===== src/rtl/comp_freq_seq_gen.sv =====
// Challenge-driven TERO index sequencer: decodes a challenge into a group pair (a < b)
// and streams every TERO index of both groups over all columns on a valid/ready port.
module comp_freq_seq_gen #(
  parameter int N_GROUPS   = 16,
  parameter int GROUP_SIZE = 8,
  parameter int N_COLS     = 10,
  parameter int CH_W       = 8,
  parameter int IDX_W      = 11
) (
  input  logic                        clk,
  input  logic                        reset,
  input  logic [CH_W-1:0]             challenge_in,
  input  logic                        start,
  input  logic                        mode,
  output logic [IDX_W-1:0]            tero_idx,
  output logic                        idx_valid,
  input  logic                        idx_ready,
  output logic [$clog2(N_GROUPS)-1:0] grp_a,
  output logic [$clog2(N_GROUPS)-1:0] grp_b,
  output logic                        busy,
  output logic                        done,
  output logic                        err
);

  localparam int GW = $clog2(N_GROUPS);
  localparam int RW = (GROUP_SIZE > 1) ? $clog2(GROUP_SIZE) : 1;
  localparam int CW = (N_COLS > 1) ? $clog2(N_COLS) : 1;
  localparam int DW = CH_W + GW + 1;
  localparam logic [DW-1:0]    N_PAIRS    = DW'(N_GROUPS * (N_GROUPS - 1) / 2);
  localparam logic [IDX_W-1:0] COL_STRIDE = IDX_W'(N_GROUPS * GROUP_SIZE);
  localparam logic [RW-1:0]    R_LAST     = RW'(GROUP_SIZE - 1);
  localparam logic [CW-1:0]    C_LAST     = CW'(N_COLS - 1);

  typedef enum logic [1:0] {
    S_IDLE   = 2'd0,
    S_DECODE = 2'd1,
    S_EMIT   = 2'd2,
    S_DONE   = 2'd3
  } state_t;

  function automatic logic [IDX_W-1:0] grp_base(input logic [GW-1:0] g);
    grp_base = IDX_W'(g) * IDX_W'(GROUP_SIZE);
  endfunction

  state_t            state_q, state_d;
  logic [GW-1:0]     i_q, i_d;
  logic [CH_W-1:0]   rem_q, rem_d;
  logic              mode_q, mode_d;
  logic              gsel_q, gsel_d;
  logic [RW-1:0]     r_q, r_d;
  logic [CW-1:0]     c_q, c_d;
  logic [IDX_W-1:0]  col_off_q, col_off_d;
  logic [IDX_W-1:0]  tero_idx_q, tero_idx_d;
  logic              idx_valid_q, idx_valid_d;
  logic [GW-1:0]     grp_a_q, grp_a_d;
  logic [GW-1:0]     grp_b_q, grp_b_d;
  logic              busy_q, busy_d;
  logic              done_q, done_d;
  logic              err_q, err_d;

  logic [DW-1:0]     lim_s;
  logic              c_last_s, r_last_s, step_c_s, step_r_s, grp_end_s;

  // Next-state logic for the FSM, decode iterator and scan counters.
  always_comb begin
    state_d     = state_q;
    i_d         = i_q;
    rem_d       = rem_q;
    mode_d      = mode_q;
    gsel_d      = gsel_q;
    r_d         = r_q;
    c_d         = c_q;
    col_off_d   = col_off_q;
    tero_idx_d  = tero_idx_q;
    idx_valid_d = idx_valid_q;
    grp_a_d     = grp_a_q;
    grp_b_d     = grp_b_q;
    busy_d      = busy_q;
    done_d      = done_q;
    err_d       = err_q;

    lim_s     = DW'(N_GROUPS - 1) - DW'(i_q);
    c_last_s  = (c_q == C_LAST);
    r_last_s  = (r_q == R_LAST);
    // The inner loop always steps; the outer one steps when the inner wraps.
    step_c_s  = mode_q ? r_last_s : 1'b1;
    step_r_s  = mode_q ? 1'b1 : c_last_s;
    grp_end_s = c_last_s && r_last_s;

    case (state_q)
      S_IDLE, S_DONE: begin
        if (start) begin
          mode_d  = mode;
          done_d  = 1'b0;
          err_d   = 1'b0;
          grp_a_d = {GW{1'b0}};
          grp_b_d = {GW{1'b0}};
          if (DW'(challenge_in) >= N_PAIRS) begin
            state_d = S_DONE;
            err_d   = 1'b1;
            done_d  = 1'b1;
            busy_d  = 1'b0;
          end else begin
            state_d = S_DECODE;
            i_d     = {GW{1'b0}};
            rem_d   = challenge_in;
            busy_d  = 1'b1;
          end
        end else begin
          state_d = state_q;
        end
      end
      S_DECODE: begin
        if (DW'(rem_q) < lim_s) begin
          grp_a_d     = i_q;
          grp_b_d     = i_q + GW'(1) + GW'(rem_q);
          gsel_d      = 1'b0;
          r_d         = {RW{1'b0}};
          c_d         = {CW{1'b0}};
          col_off_d   = {IDX_W{1'b0}};
          tero_idx_d  = grp_base(i_q);
          idx_valid_d = 1'b1;
          state_d     = S_EMIT;
        end else begin
          rem_d = rem_q - lim_s[CH_W-1:0];
          i_d   = i_q + GW'(1);
        end
      end
      S_EMIT: begin
        if (idx_valid_q && idx_ready) begin
          if (step_c_s) begin
            c_d       = c_last_s ? {CW{1'b0}} : c_q + CW'(1);
            col_off_d = c_last_s ? {IDX_W{1'b0}} : col_off_q + COL_STRIDE;
          end else begin
            c_d       = c_q;
          end
          if (step_r_s) begin
            r_d = r_last_s ? {RW{1'b0}} : r_q + RW'(1);
          end else begin
            r_d = r_q;
          end
          if (grp_end_s && gsel_q) begin
            state_d     = S_DONE;
            idx_valid_d = 1'b0;
            busy_d      = 1'b0;
            done_d      = 1'b1;
          end else begin
            gsel_d     = gsel_q | grp_end_s;
            tero_idx_d = col_off_d + grp_base((gsel_q | grp_end_s) ? grp_b_q : grp_a_q)
                         + IDX_W'(r_d);
          end
        end else begin
          tero_idx_d = tero_idx_q;
        end
      end
      default: begin
        state_d = S_IDLE;
      end
    endcase
  end

  // State and output registers with asynchronous reset.
  always_ff @(posedge clk or posedge reset) begin
    if (reset) begin
      state_q     <= S_IDLE;
      i_q         <= {GW{1'b0}};
      rem_q       <= {CH_W{1'b0}};
      mode_q      <= 1'b0;
      gsel_q      <= 1'b0;
      r_q         <= {RW{1'b0}};
      c_q         <= {CW{1'b0}};
      col_off_q   <= {IDX_W{1'b0}};
      tero_idx_q  <= {IDX_W{1'b0}};
      idx_valid_q <= 1'b0;
      grp_a_q     <= {GW{1'b0}};
      grp_b_q     <= {GW{1'b0}};
      busy_q      <= 1'b0;
      done_q      <= 1'b0;
      err_q       <= 1'b0;
    end else begin
      state_q     <= state_d;
      i_q         <= i_d;
      rem_q       <= rem_d;
      mode_q      <= mode_d;
      gsel_q      <= gsel_d;
      r_q         <= r_d;
      c_q         <= c_d;
      col_off_q   <= col_off_d;
      tero_idx_q  <= tero_idx_d;
      idx_valid_q <= idx_valid_d;
      grp_a_q     <= grp_a_d;
      grp_b_q     <= grp_b_d;
      busy_q      <= busy_d;
      done_q      <= done_d;
      err_q       <= err_d;
    end
  end

  assign tero_idx  = tero_idx_q;
  assign idx_valid = idx_valid_q;
  assign grp_a     = grp_a_q;
  assign grp_b     = grp_b_q;
  assign busy      = busy_q;
  assign done      = done_q;
  assign err       = err_q;

endmodule

===== config.mk =====
export PLATFORM = asap7
export DESIGN_NAME = comp_freq_seq_gen
export DESIGN_NICKNAME = d
export VERILOG_FILES = /design/src/rtl/comp_freq_seq_gen.sv
export SDC_FILE = /design/constraint.sdc
export NUM_CORES = 1
export LEC_CHECK = 0
export ABC_AREA = 1
export BUFFER_PORTS_ARGS = -buffer_cell BUFx2_ASAP7_75t_R
export CAP_MARGIN = 20
export CORE_MARGIN = 1
export CORE_UTILIZATION = 55
export CORNER = BC
export DETAILED_ROUTE_END_ITERATION = 8
export PLACE_DENSITY = 0.85
export SYNTH_ARGS = -nofsm -noshare
export SYNTH_HDL_FRONTEND = slang
export SYNTH_SLANG_ARGS = --single-unit

===== constraint.sdc =====
# times in ps, capacitances in fF
create_clock -name clk -period 410 [get_ports clk]
set_clock_uncertainty 15 [all_clocks]
set_input_delay 82 -clock clk [delete_from_list [all_inputs] [get_ports clk]]
set_output_delay 82 -clock clk [all_outputs]
set_load 5 [all_outputs]

# Word-level counts from Yosys, hierarchy flattened
# Index checks and enable logic that the tools add are counted.
[word_totals]
elab_cells = 118
regBits = 57
in_bits = 13
out_inout_bits = 23
[op_classes]
n_reduce_logical = 17
addsub = 9
n_eq_ne = 13
n_mux = 61
magnitude_cmp = 2
bitwise_logic = 1
[op_table]
columns = ["operator", "n"]
rows = [
  ["11-bit two-way mux", 9],
  ["4-bit two-way mux", 11],
  ["11-bit one-hot mux with 2 select lines", 2],
  ["4-bit one-hot mux with 2 select lines", 4],
  ["8-bit two-way mux", 3],
  ["4-bit AND reduction", 6],
  ["3-bit two-way mux", 6],
  ["2-bit inequality test, second input constant", 8],
  ["8-bit one-hot mux with 2 select lines", 1],
  ["1-bit two-way mux", 14],
  ["8-bit by 13-bit less-than comparator with 1-bit output", 1],
  ["11-bit by 3-bit adder with 11-bit output", 1],
  ["11-bit by 7-bit adder with 11-bit output", 1],
  ["11-bit by 8-bit adder with 11-bit output, second input constant", 1],
  ["2-bit two-way mux", 5],
  ["4-bit by 1-bit adder with 4-bit output, second input constant", 2],
  ["8-bit by 7-bit >= comparator with 1-bit output, second input constant", 1],
  ["1-bit one-hot mux with 2 select lines", 4],
  ["8-bit subtractor", 1],
  ["2-bit one-hot mux with 3 select lines", 1],
  ["3-bit one-hot mux with 2 select lines", 1],
  ["3-bit AND reduction", 2],
  ["2-bit nonzero test", 3],
  ["4-bit by 4-bit subtractor with 5-bit output, first input constant", 1],
  ["11 further kinds", 14],
]

# Logic depth before layout (Yosys ltp)
# Gate-level depths: netlist of the first run.
[logic_depth]
ltp_word = 10
ltp_mapped = 16

# Least setup slack after synthesis of the first run
# No wires, ideal clock.
[synth_path]
path_kind = "register -> register"
from = "register i_q[0]"
to = "register c_q[2]"
synth_period_minus_slack_ps = 331.5
path_stages_with_launch = 17
required_time_ps = 379.9
t_arrival_ps = 301.4
setup_slack_ps = 78.5
setup_ps = 15.1
cell_sequence = "DFFASRHQNx1 -> BUFx2 -> NAND2x1 -> FAx1 -> INVx1 -> FAx1 -> INVx1 -> OA21x2 -> INVx1 -> OA211x2 -> NAND3x1 -> OAI21x1 -> OAI21x1 -> INVx1 -> NAND2x1 -> NAND2x1 -> AOI21x1"
[synth_via]
elab_chain_cells = 4
[synth_lines]
columns = ["item", "line_no", "source"]
rows = [
  ["start, declared", "46", "logic [GW-1:0] i_q, i_d;"],
  ["start signal, assigned", "166", "i_q <= {GW{1'b0}};"],
  ["start signal, assigned", "182", "i_q <= i_d;"],
  ["4-bit by 4-bit subtractor with 5-bit output", "82", "lim_s = DW'(N_GROUPS - 1) - DW'(i_q);"],
  ["8-bit by 13-bit less-than comparator with 1-bit output", "114", "if (DW'(rem_q) < lim_s) begin"],
  ["2-bit inequality test (no source line)", "-", ""],
  ["4-bit AND reduction (no source line)", "-", ""],
  ["end signal, assigned", "171", "c_q <= {CW{1'b0}};"],
  ["end, declared", "51", "logic [CW-1:0] c_q, c_d;"],
]
# Every way passes these cells.
# A chain may end at the register's enable or synchronous reset.

# Worst setup path after layout of the first run
[layout_path]
from = "register i_q[0]"
to = "register tero_idx_q[1] (netlist: tero_idx[1])"
[layout_via]
elab_chain_cells = 4
[layout_lines]
columns = ["item", "line_no", "source"]
rows = [
  ["4-bit by 4-bit subtractor with 5-bit output", "82", ""],
  ["8-bit by 13-bit less-than comparator with 1-bit output", "114", ""],
  ["2-bit inequality test (no source line)", "-", ""],
  ["4-bit AND reduction (no source line)", "-", ""],
  ["end signal, assigned", "173", "tero_idx_q <= {IDX_W{1'b0}};"],
  ["end signal, assigned", "189", "tero_idx_q <= tero_idx_d;"],
  ["end, declared", "53", "logic [IDX_W-1:0] tero_idx_q, tero_idx_d;"],
]
# Every way passes these cells.

==> results.py, run 1 <==
metrics = {
    "clocking": {
        "cts_tree": "done",
        "cts_setup_buffers": 0,
        "hold_buffers": 0,
        "insertion_delay_ps": 48,
        "htree_levels": 3,
        "cts_buffer_depth": 2,
        "cts-resized-gates": 0,
        "ctsRootBufferMaster": "BUFx2",
        "cts.sinks": 57,
        "cts_buffers": 9,
        "clkSlewWorstSetupHoldPaths_ps": 29,
    },
    "drt": {
        "route.m3.wl_um": 555,
        "m4_wirelength_um": 103,
        "m2Wirelength_um": 355,
        "num_vias": 3994,
        "top_layer_used": "M5",
        "post-route-drc-count": 0,
        "antenna_left": 0,
        "drt_first_iter_violations": 81,
        "drt-total-wl_mm": 1.045,
        "drt-wirelength-per-cell_um": 1.669,
        "avgViaCountPerCell": 6.380,
        "first_pass_iters": 4,
    },
    "place": {
        "place.gp.congestion": 0.5530,
        "pre_cts_slack_ps": 41.09,
        "hpwl_um": 845.4,
        "portBuffers": 35,
    },
    "cells_and_area": {
        "syn_to_final_growth_pct": 13.94,
        "layout.nets": 564,
        "drive_above_1_share_pct": 21.01,
        "fillers": 570,
        "multiInputGateArea_um2": 31.14,
        "antenna_cells": 0,
        "seq_area_um2": 21.61,
    },
    "logic_synthesis": {
        "synth_top_area_share_pct": 37.42,
        "synthTopCellsByCount": "85 x INVx1, 57 x DFFASRHQNx1, 52 x NOR2x1, 48 x NAND2x1, 38 x AO21x1",
        "synth.area.top_cells": "DFFASRHQNx1 37%, NOR2x1 7.9%, NAND2x1 7.3%",
        "ys_seq_area_share_pct": 37.42,
        "synth_area_leader_cell": "DFFASRHQNx1",
        "ys_async_sr_fraction_pct": 100.0,
        "syn_area_um2": 57.74,
        "syn_inst": 453,
        "synth.most_common_cell": "INVx1",
        "synth_comb_area_leader": "simple AND/OR/NAND/NOR gates",
        "synth_compound_area_share_pct": 24.95,
        "synth_ff_type": "DFFASRHQNx1",
        "yosys_warnings": 1,
        "synth_fa_ha_area_share_pct": 1.414,
        "synth-seq-cells": 57,
        "syn_avg_cell_area_um2": 0.1275,
        "synthSimpleGateAreaFrac_pct": 25.08,
        "ys_types": 33,
        "synthXorXnorAreaFrac_pct": 2.500,
    },
    "floorplan": {
        "rows": 37,
        "initial_core_util_pct": 56.63,
        "die_h_um": 12.25,
        "die_w_um": 12.25,
        "die_area_um2": 149.9,
        "pin_count": 36,
        "coreArea_um2": 102.0,
    },
    "timing": {
        "rsz0062_at_grt": "false",
        "setup_tns_ps": 0,
        "fin_crit_ps": 375.2,
        "maxSlewViolCount": 0,
        "setup_viol": 0,
        "hold_viol_final": 0,
        "tightest_slew_ps": 146.9,
        "fin_ws_ps": 34.80,
        "period_share_pct": 91.51,
        "slew-limit-headroom_pct": 54.11,
        "fmax_mhz": 2665,
    },
    "critical_path": {
        "arrival_ps": 401,
        "cp.required_ps": 436,
        "crit_type": "flop to flop",
        "cpMostUsedCell": "INVx1",
        "start_kind": "flop",
        "crit_path_max_incr_delay_ps": 62,
        "cp-end-kind": "flop",
        "cp_max_fo": 8,
        "reg2reg_slack_ps": 35,
        "worstPathCellList": "NAND2x1 > FAx1 > INVx1 > FAx1 > INVx1 > OA21x2 > INVx1 > OA211x2 > NAND3x1 > OAI21x1 > NAND3x1 > NOR2x1 > INVx1 > OAI22x1",
        "cp_slowest_cell": "DFFASRHQNx1",
    },
    "global_routing": {
        "grt.total_usage_pct": 9.248,
        "overflow": 0,
        "grt_max_degree": 58,
        "grt_pass1_wl_mm": 1.794,
        "grt_pass1_vias": 3928,
    },
    "job": {
        "maxCapViolations": 0,
    },
    "power_and_ir_drop": {
        "power_mw": 1.388,
        "power_density_mw_per_mm2": 21100,
        "total_leakage_power_nw": 32.78,
        "ir_drop_v": 0.007114,
    },
    "worst_hold_path": {
        "hold_class": "flop to flop",
    },
    "run_status": {
        "status": "finished, final reports clean",
    },
}
flip-flops by register name (all words and copies together), names as in the netlist, 2 cells and up:
| register | flops |
|---|---|
| grp_a | 4 |
| tero_idx | 11 |
| rem_q | 8 |
| i_q | 4 |
| grp_b | 4 |
| state_q | 2 |
| r_q | 3 |
| c_q | 4 |
| col_off_q | 11 |
final timing paths:
path	from	endpoint	cells past startpoint
worst min-delay path	busy$_DFFE_PP0P_	busy$_DFFE_PP0P_	1
min in group asynchronous	reset	done$_DFFE_PP0P_	3
max in group asynchronous	reset	tero_idx[6]$_DFFE_PP0P_	3
worst max register to register	i_q[0]$_DFFE_PP0P_	tero_idx[1]$_DFFE_PP0P_	14
worst min register to register	busy$_DFFE_PP0P_	busy$_DFFE_PP0P_	1
worst max-delay path	i_q[0]$_DFFE_PP0P_	tero_idx[1]$_DFFE_PP0P_	14
placed cells by master, fill, tap and decap left out, types with 5 or more instances in the layout:
cell type    count
OAI22x1         11
BUFx2           44
AO21x1          38
DFFASRHQNx1     57
XOR2x2           5
NOR2x2           8
NAND3x1          6
INVx1           85
INVx5            5
NAND2x1         48
OAI21x1         31
AOI21x1         26
TIEHIx1         57
AND3x1          11
AND2x2          16
OA21x2          16
NOR2x1          52
cells by family (layout without fill, tap and decap cells):
family	Yosys count	after routing
flops	57	57
simple gates	151	151
buf+inv	100	143
other cells	1	57
compound gates	131	131
xor+xnor	9	9
fa+ha+maj	4	4
where the power goes:
part	switching, mW	internal (mW)	total (mW)
clock	0.0948	0.0577	0.152
combinational	0.489	0.322	0.811
sequential	0.0995	0.325	0.425
cell type report:
type	count	share of cell area [%]
Clock buffer	10	1.352
Clock inverter	6	0.9087
Inverter	88	5.984
Multi-Input combinational cell	295	47.34
Sequential cell	57	32.85
Tap cell	74	3.280
Tie cell	57	3.790
Timing Repair Buffer	39	4.499
through the flow:
stage          std cells  hold slack (ps)  utilization [%]  area [um^2]
3_3_place_gp         610            23.23            63.06        64.30
2_1_floorplan        509            22.14                -        60.19
6_report             626            23.78            64.52        65.79
5_1_grt              626            25.21            64.52        65.79
4_1_cts              626            24.12            64.52        65.79
3_5_place_dp         610            24.20            63.06        64.30
critical path, delay by kind of cell (launching register included):
family,cells,cell delay [ps]
simple gates,4,113
compound gates,4,86
buf+inv,4,54
fa+ha+maj,2,35
flops,1,62
metal layers:
layer	up-vias	track usage, %
M1	1559	-
M2	2181	19.91
M3	221	19.84
M4	33	2.433
M5	0	2.847
M6	0	0
M7	-	0
(Power assumes the default switching activity.)
==> run 2, diff against run 1 <==
Settings changed: BUFFER_PORTS_ARGS -buffer_cell BUFx2_ASAP7_75t_R to -buffer_cell BUFx3_ASAP7_75t_R, CTS_BUF_LIST set to BUFx2_ASAP7_75t_R BUFx4_ASAP7_75t_R BUFx8_ASAP7_75t_R.
==> run 2 against run 1 <==
Compared with the run above:
- first-iteration DRC count is 64% lower
- largest cell class unchanged
- sequential power hardly changed
- final area is 0.13% higher
- clock power is 15% lower
- critical endpoint unchanged
- critical path type unchanged
==> results.py, run 2 (synthesis results as in run 1) <==
metrics = {
    "drt": {
        "drt-total-wl_mm": 1.049,
        "antenna_left": 0,
        "num_vias": 4021,
        "drt_first_iter_violations": 29,
        "first_pass_iters": 3,
        "post-route-drc-count": 0,
        "drt-wirelength-per-cell_um": 1.681,
        "avgViaCountPerCell": 6.444,
    },
    "place": {
        "hpwl_um": 835,
        "pre_cts_slack_ps": 42.74,
        "place.gp.congestion": 0.5535,
        "portBuffers": 35,
    },
    "clocking": {
        "cts_buffer_depth": 2,
        "cts_buffers": 9,
        "cts.sinks": 57,
        "htree_levels": 3,
        "hold_buffers": 0,
        "ctsRootBufferMaster": "BUFx2",
        "cts_tree": "done",
        "cts_setup_buffers": 0,
        "insertion_delay_ps": 46,
        "clkSlewWorstSetupHoldPaths_ps": 25,
        "cts-resized-gates": 0,
    },
    "cells_and_area": {
        "fillers": 564,
        "antenna_cells": 0,
        "drive_above_1_share_pct": 20.73,
        "layout_common_cells": "85 x INVx1, 57 x DFFASRHQNx1, 57 x TIEHIx1",
        "syn_to_final_growth_pct": 14.09,
        "layout.nets": 563,
        "layout_commonest_cell": "INVx1",
    },
    "global_routing": {
        "grt_pass1_wl_mm": 1.779,
        "grt_max_degree": 58,
        "grt_pass1_vias": 3823,
        "grt.total_usage_pct": 9.034,
        "overflow": 0,
    },
    "critical_path": {
        "startpoint": "i_q[0]$_DFFE_PP0P_",
        "start_kind": "flop",
        "cp_max_fo": 8,
        "arrival_ps": 400,
        "crit_type": "flop to flop",
        "reg2reg_from": "i_q[0]$_DFFE_PP0P_",
        "cp-end-kind": "flop",
        "cp.required_ps": 434,
    },
    "floorplan": {
        "initial_core_util_pct": 56.63,
        "die_w_um": 12.25,
        "die_h_um": 12.25,
        "die_area_um2": 149.9,
        "pin_count": 36,
        "rows": 37,
        "coreArea_um2": 102.0,
    },
    "power_and_ir_drop": {
        "power_mw": 1.378,
        "total_leakage_power_nw": 33.15,
        "power_density_mw_per_mm2": 20920,
        "ir_drop_v": 0.006391,
    },
    "worst_hold_path": {
        "min_from": "busy$_DFFE_PP0P_",
        "hold_class": "flop to flop",
    },
    "timing": {
        "slew-limit-headroom_pct": 59.96,
        "fin_crit_ps": 376.2,
        "rsz0062_at_grt": "false",
        "setup_viol": 0,
        "hold_viol_final": 0,
        "maxSlewViolCount": 0,
        "setup_tns_ps": 0,
        "fmax_mhz": 2658,
        "fin_ws_ps": 33.82,
        "hold-worst-slack_ps": 23.45,
        "period_share_pct": 91.75,
        "tightest_slew_ps": 128.1,
    },
    "job": {
        "maxCapViolations": 0,
    },
    "run_status": {
        "status": "finished, final reports clean",
    },
}
run 2: cell type report:
cell class	instances	area, um^2	share of cell area, %
multi-input cells	295	31.14	47.28
clock inverters	5	0.3791	0.5755
flip-flops and latches	57	21.61	32.80
clock buffers	10	0.8311	1.262
repair buffers	38	3.324	5.046
inverters	88	3.937	5.976
tie cells	57	2.493	3.785
well taps	74	2.158	3.276
run 2: power breakdown:
group | internal (mW) | total, mW | switching, mW
Clock | 0.0463 | 0.129 | 0.0825
Combinational | 0.335 | 0.822 | 0.488
Sequential | 0.325 | 0.427 | 0.102
Total | 0.706 | 1.38 | 0.672
run 2: per-stage QoR:
stage	cell area (um^2)	instances	util, %
floorplan	60.19	509	-
global placement	64.66	609	63.42
detailed placement	64.66	609	63.42
CTS	65.87	624	64.61
global route	65.87	624	64.61
finish	65.87	624	64.61
run 2: critical path, cell delays in order (launching register included):
cell and delay (ps):
DFFASRHQNx1 62, NAND2x1 25, FAx1 18, INVx1 13, FAx1 17, INVx1 16, OA21x2 18, INVx1 5
OA211x2 29, NAND3x1 14, OAI21x1 27, NAND3x1 42, NOR2x1 32, INVx1 20, OAI22x1 12
run 2: worst paths after layout:
kind	end	slack [ps]	depth (start not counted)
worst min register to register	busy$_DFFE_PP0P_	23	1
max in group asynchronous	grp_b[2]$_DFFE_PP0P_	294	3
worst max-delay path	tero_idx[1]$_DFFE_PP0P_	34	14
worst max register to register	tero_idx[1]$_DFFE_PP0P_	34	14
min in group asynchronous	busy$_DFFE_PP0P_	51	3
worst min-delay path	busy$_DFFE_PP0P_	23	1
run 2: routing by layer:
layer	wire (um)	vias to the layer above	GRT usage [%]
M7	0	-	0
M5	20	0	2.211
M6	0	0	0
M1	-	1556	-
M3	567	199	19.62
M4	93	27	2.352
M2	369	2239	19.67
==> run 3, diff against run 2 <==
Clock period 410 ps to 470 ps, I/O delays scaled along.
==> run 3 against run 2 <==
Compared with the run above:
- via count is 1.1% lower
- non-clock buffer count is 1 lower
- flip-flop and latch count stayed put
- critical path type unchanged
- highest routed layer unchanged
- sequential share of layout area hardly changed
==> results.py, run 3 (synthesis results as in run 1) <==
metrics = {
    "critical_path": {
        "cp_max_fo": 11,
        "cp.required_ps": 488,
        "startpoint": "i_q[0]$_DFFE_PP0P_",
        "cp-end-kind": "flop",
        "r2r_end": "tero_idx[3]$_DFFE_PP0P_",
        "arrival_ps": 394,
        "cpMostUsedCell": "INVx1",
        "cp_slowest_cell": "DFFASRHQNx1",
        "start_kind": "flop",
        "reg2reg_from": "i_q[0]$_DFFE_PP0P_",
        "crit_type": "flop to flop",
        "reg2regPathDepth": 14,
        "crit_path_max_incr_delay_ps": 62,
        "worstPathCellList": "NAND2x1 > FAx1 > INVx1 > FAx1 > INVx1 > OA21x2 > INVx1 > OA211x2 > NAND3x1 > OAI21x1 > NAND3x1 > BUFx3 > AO21x1 > OA21x2",
        "reg2reg_slack_ps": 93,
    },
    "power_and_ir_drop": {
        "seqPwrFrac_pct": 31.1,
        "pwr-share-clk_pct": 9.3,
        "power_density_mw_per_mm2": 18240,
        "power_switching_share_pct": 49.21,
        "p_comb_share_pct": 59.6,
        "ir_drop_v": 0.005300,
        "p_int_mw": 0.6093,
        "p_switching_mw": 0.5903,
        "total_leakage_power_nw": 33.03,
    },
    "timing": {
        "setup_tns_ps": 0,
        "maxSlewViolCount": 0,
        "fin_crit_ps": 376.8,
        "hold-worst-slack_ps": 23.75,
        "fin_ws_ps": 93.21,
        "tightest_slew_ps": 171.8,
        "slew-limit-headroom_pct": 46.30,
        "setup_viol": 0,
        "fmax_mhz": 2654,
        "period_share_pct": 80.17,
        "hold_viol_final": 0,
        "rsz0062_at_grt": "false",
    },
    "floorplan": {
        "initial_core_util_pct": 56.63,
        "die_h_um": 12.25,
        "coreArea_um2": 102.0,
        "rows": 37,
        "pin_count": 36,
        "die_w_um": 12.25,
        "die_area_um2": 149.9,
    },
    "place": {
        "portBuffers": 35,
        "pre_cts_slack_ps": 99.61,
        "place.gp.congestion": 0.5519,
        "hpwl_um": 823.6,
        "placed_area_um2": 64.57,
    },
    "clocking": {
        "ctsRootBufferMaster": "BUFx2",
        "cts_tree": "done",
        "insertion_delay_ps": 47,
        "cts_buffers": 9,
        "cts.sinks": 57,
        "cts_setup_buffers": 0,
        "hold_buffers": 0,
        "cts-resized-gates": 0,
        "htree_levels": 3,
        "cts_buffer_depth": 2,
        "clkSlewWorstSetupHoldPaths_ps": 24,
    },
    "worst_hold_path": {
        "hold_end": "busy$_DFFE_PP0P_",
        "hold_depth": 1,
        "hold_class": "flop to flop",
        "min_from": "busy$_DFFE_PP0P_",
    },
    "global_routing": {
        "grt_max_degree": 31,
        "overflow": 0,
        "grt_pass1_vias": 3834,
        "grt_pass1_wl_mm": 1.750,
        "grt.total_usage_pct": 8.953,
    },
    "cells_and_area": {
        "antenna_cells": 0,
        "drive_above_1_share_pct": 20.73,
        "layout_commonest_cell": "INVx1",
        "seq_area_um2": 21.61,
        "multiInputGateArea_um2": 31.14,
        "syn_to_final_growth_pct": 13.94,
        "post-route-cell-area_um2": 65.79,
        "layout.nets": 562,
        "fillers": 539,
        "layout_common_cells": "85 x INVx1, 57 x DFFASRHQNx1, 57 x TIEHIx1",
    },
    "job": {
        "maxCapViolations": 0,
    },
    "drt": {
        "first_pass_iters": 3,
        "drt-total-wl_mm": 1.015,
        "post-route-drc-count": 0,
        "avgViaCountPerCell": 6.375,
        "drt-wirelength-per-cell_um": 1.627,
        "antenna_left": 0,
        "drt_first_iter_violations": 48,
        "num_vias": 3978,
    },
    "run_status": {
        "status": "finished, final reports clean",
    },
}
[run 3: changes by cell type in the layout (fill, tap and decap cells not counted), sizes merged]
cell / before / now
BUF: 48 / 46
INV: 93 / 95
[run 3: worst max-delay path by stage]
stage                                    endpoint  slack, ps  cells after the start
after CTS                 tero_idx[3]$_DFFE_PP0P_         94                     14
after global routing      tero_idx[3]$_DFFE_PP0P_         82                     14
after floorplan                c_q[2]$_DFFE_PP0P_        139                     16
final                     tero_idx[3]$_DFFE_PP0P_         93                     14
after global placement         gsel_q$_DFFE_PP0P_        106                     14
after detailed placement       gsel_q$_DFFE_PP0P_        100                     14
[run 3: layout make-up]
type	instances	area share (%)
Sequential cell	57	32.85
Clock buffer	9	0.9973
Multi-Input combinational cell	295	47.34
Timing Repair Buffer	37	4.920
Tap cell	74	3.280
Inverter	88	5.984
Clock inverter	7	0.8422
Tie cell	57	3.790
[run 3: worst max-delay path: cells and delay by family, from the launching register on]
family,cells,cell delay (ps)
fa+ha+maj,2,34
simple gates,3,80
buf+inv,4,63
flops,1,62
compound gates,5,105
[run 3: power by group through the flow]
stage | registers [mW] | logic (mW) | clock network [mW]
2_1_floorplan | 0.358 | 0.632 | 0
3_3_place_gp | 0.378 | 0.705 | 0
3_5_place_dp | 0.379 | 0.715 | 0
4_1_cts | 0.373 | 0.717 | 0.112
5_1_grt | 0.380 | 0.748 | 0.119
6_report | 0.373 | 0.716 | 0.111
[run 3: metal layers]
metal  wire length, um  track usage [%]  share of wire [%]  vias up
M1                   -                -                  -     1555
M2                 385            20.08                 38     2224
M3                 525            18.35                 52      169
M4                  78            2.406                7.7       30
M5                  25            2.930                2.5        0
M6                   0                0                  0        0
M7                   0                0                  0        -
[run 3: per-stage QoR]
stage | std cells | total power, mW | utilization [%]
3_3_place_gp | 608 | 1.083 | 63.33
3_5_place_dp | 608 | 1.094 | 63.33
4_1_cts | 624 | 1.202 | 64.52
6_report | 624 | 1.200 | 64.52
5_1_grt | 624 | 1.247 | 64.52
2_1_floorplan | 509 | 0.9908 | -
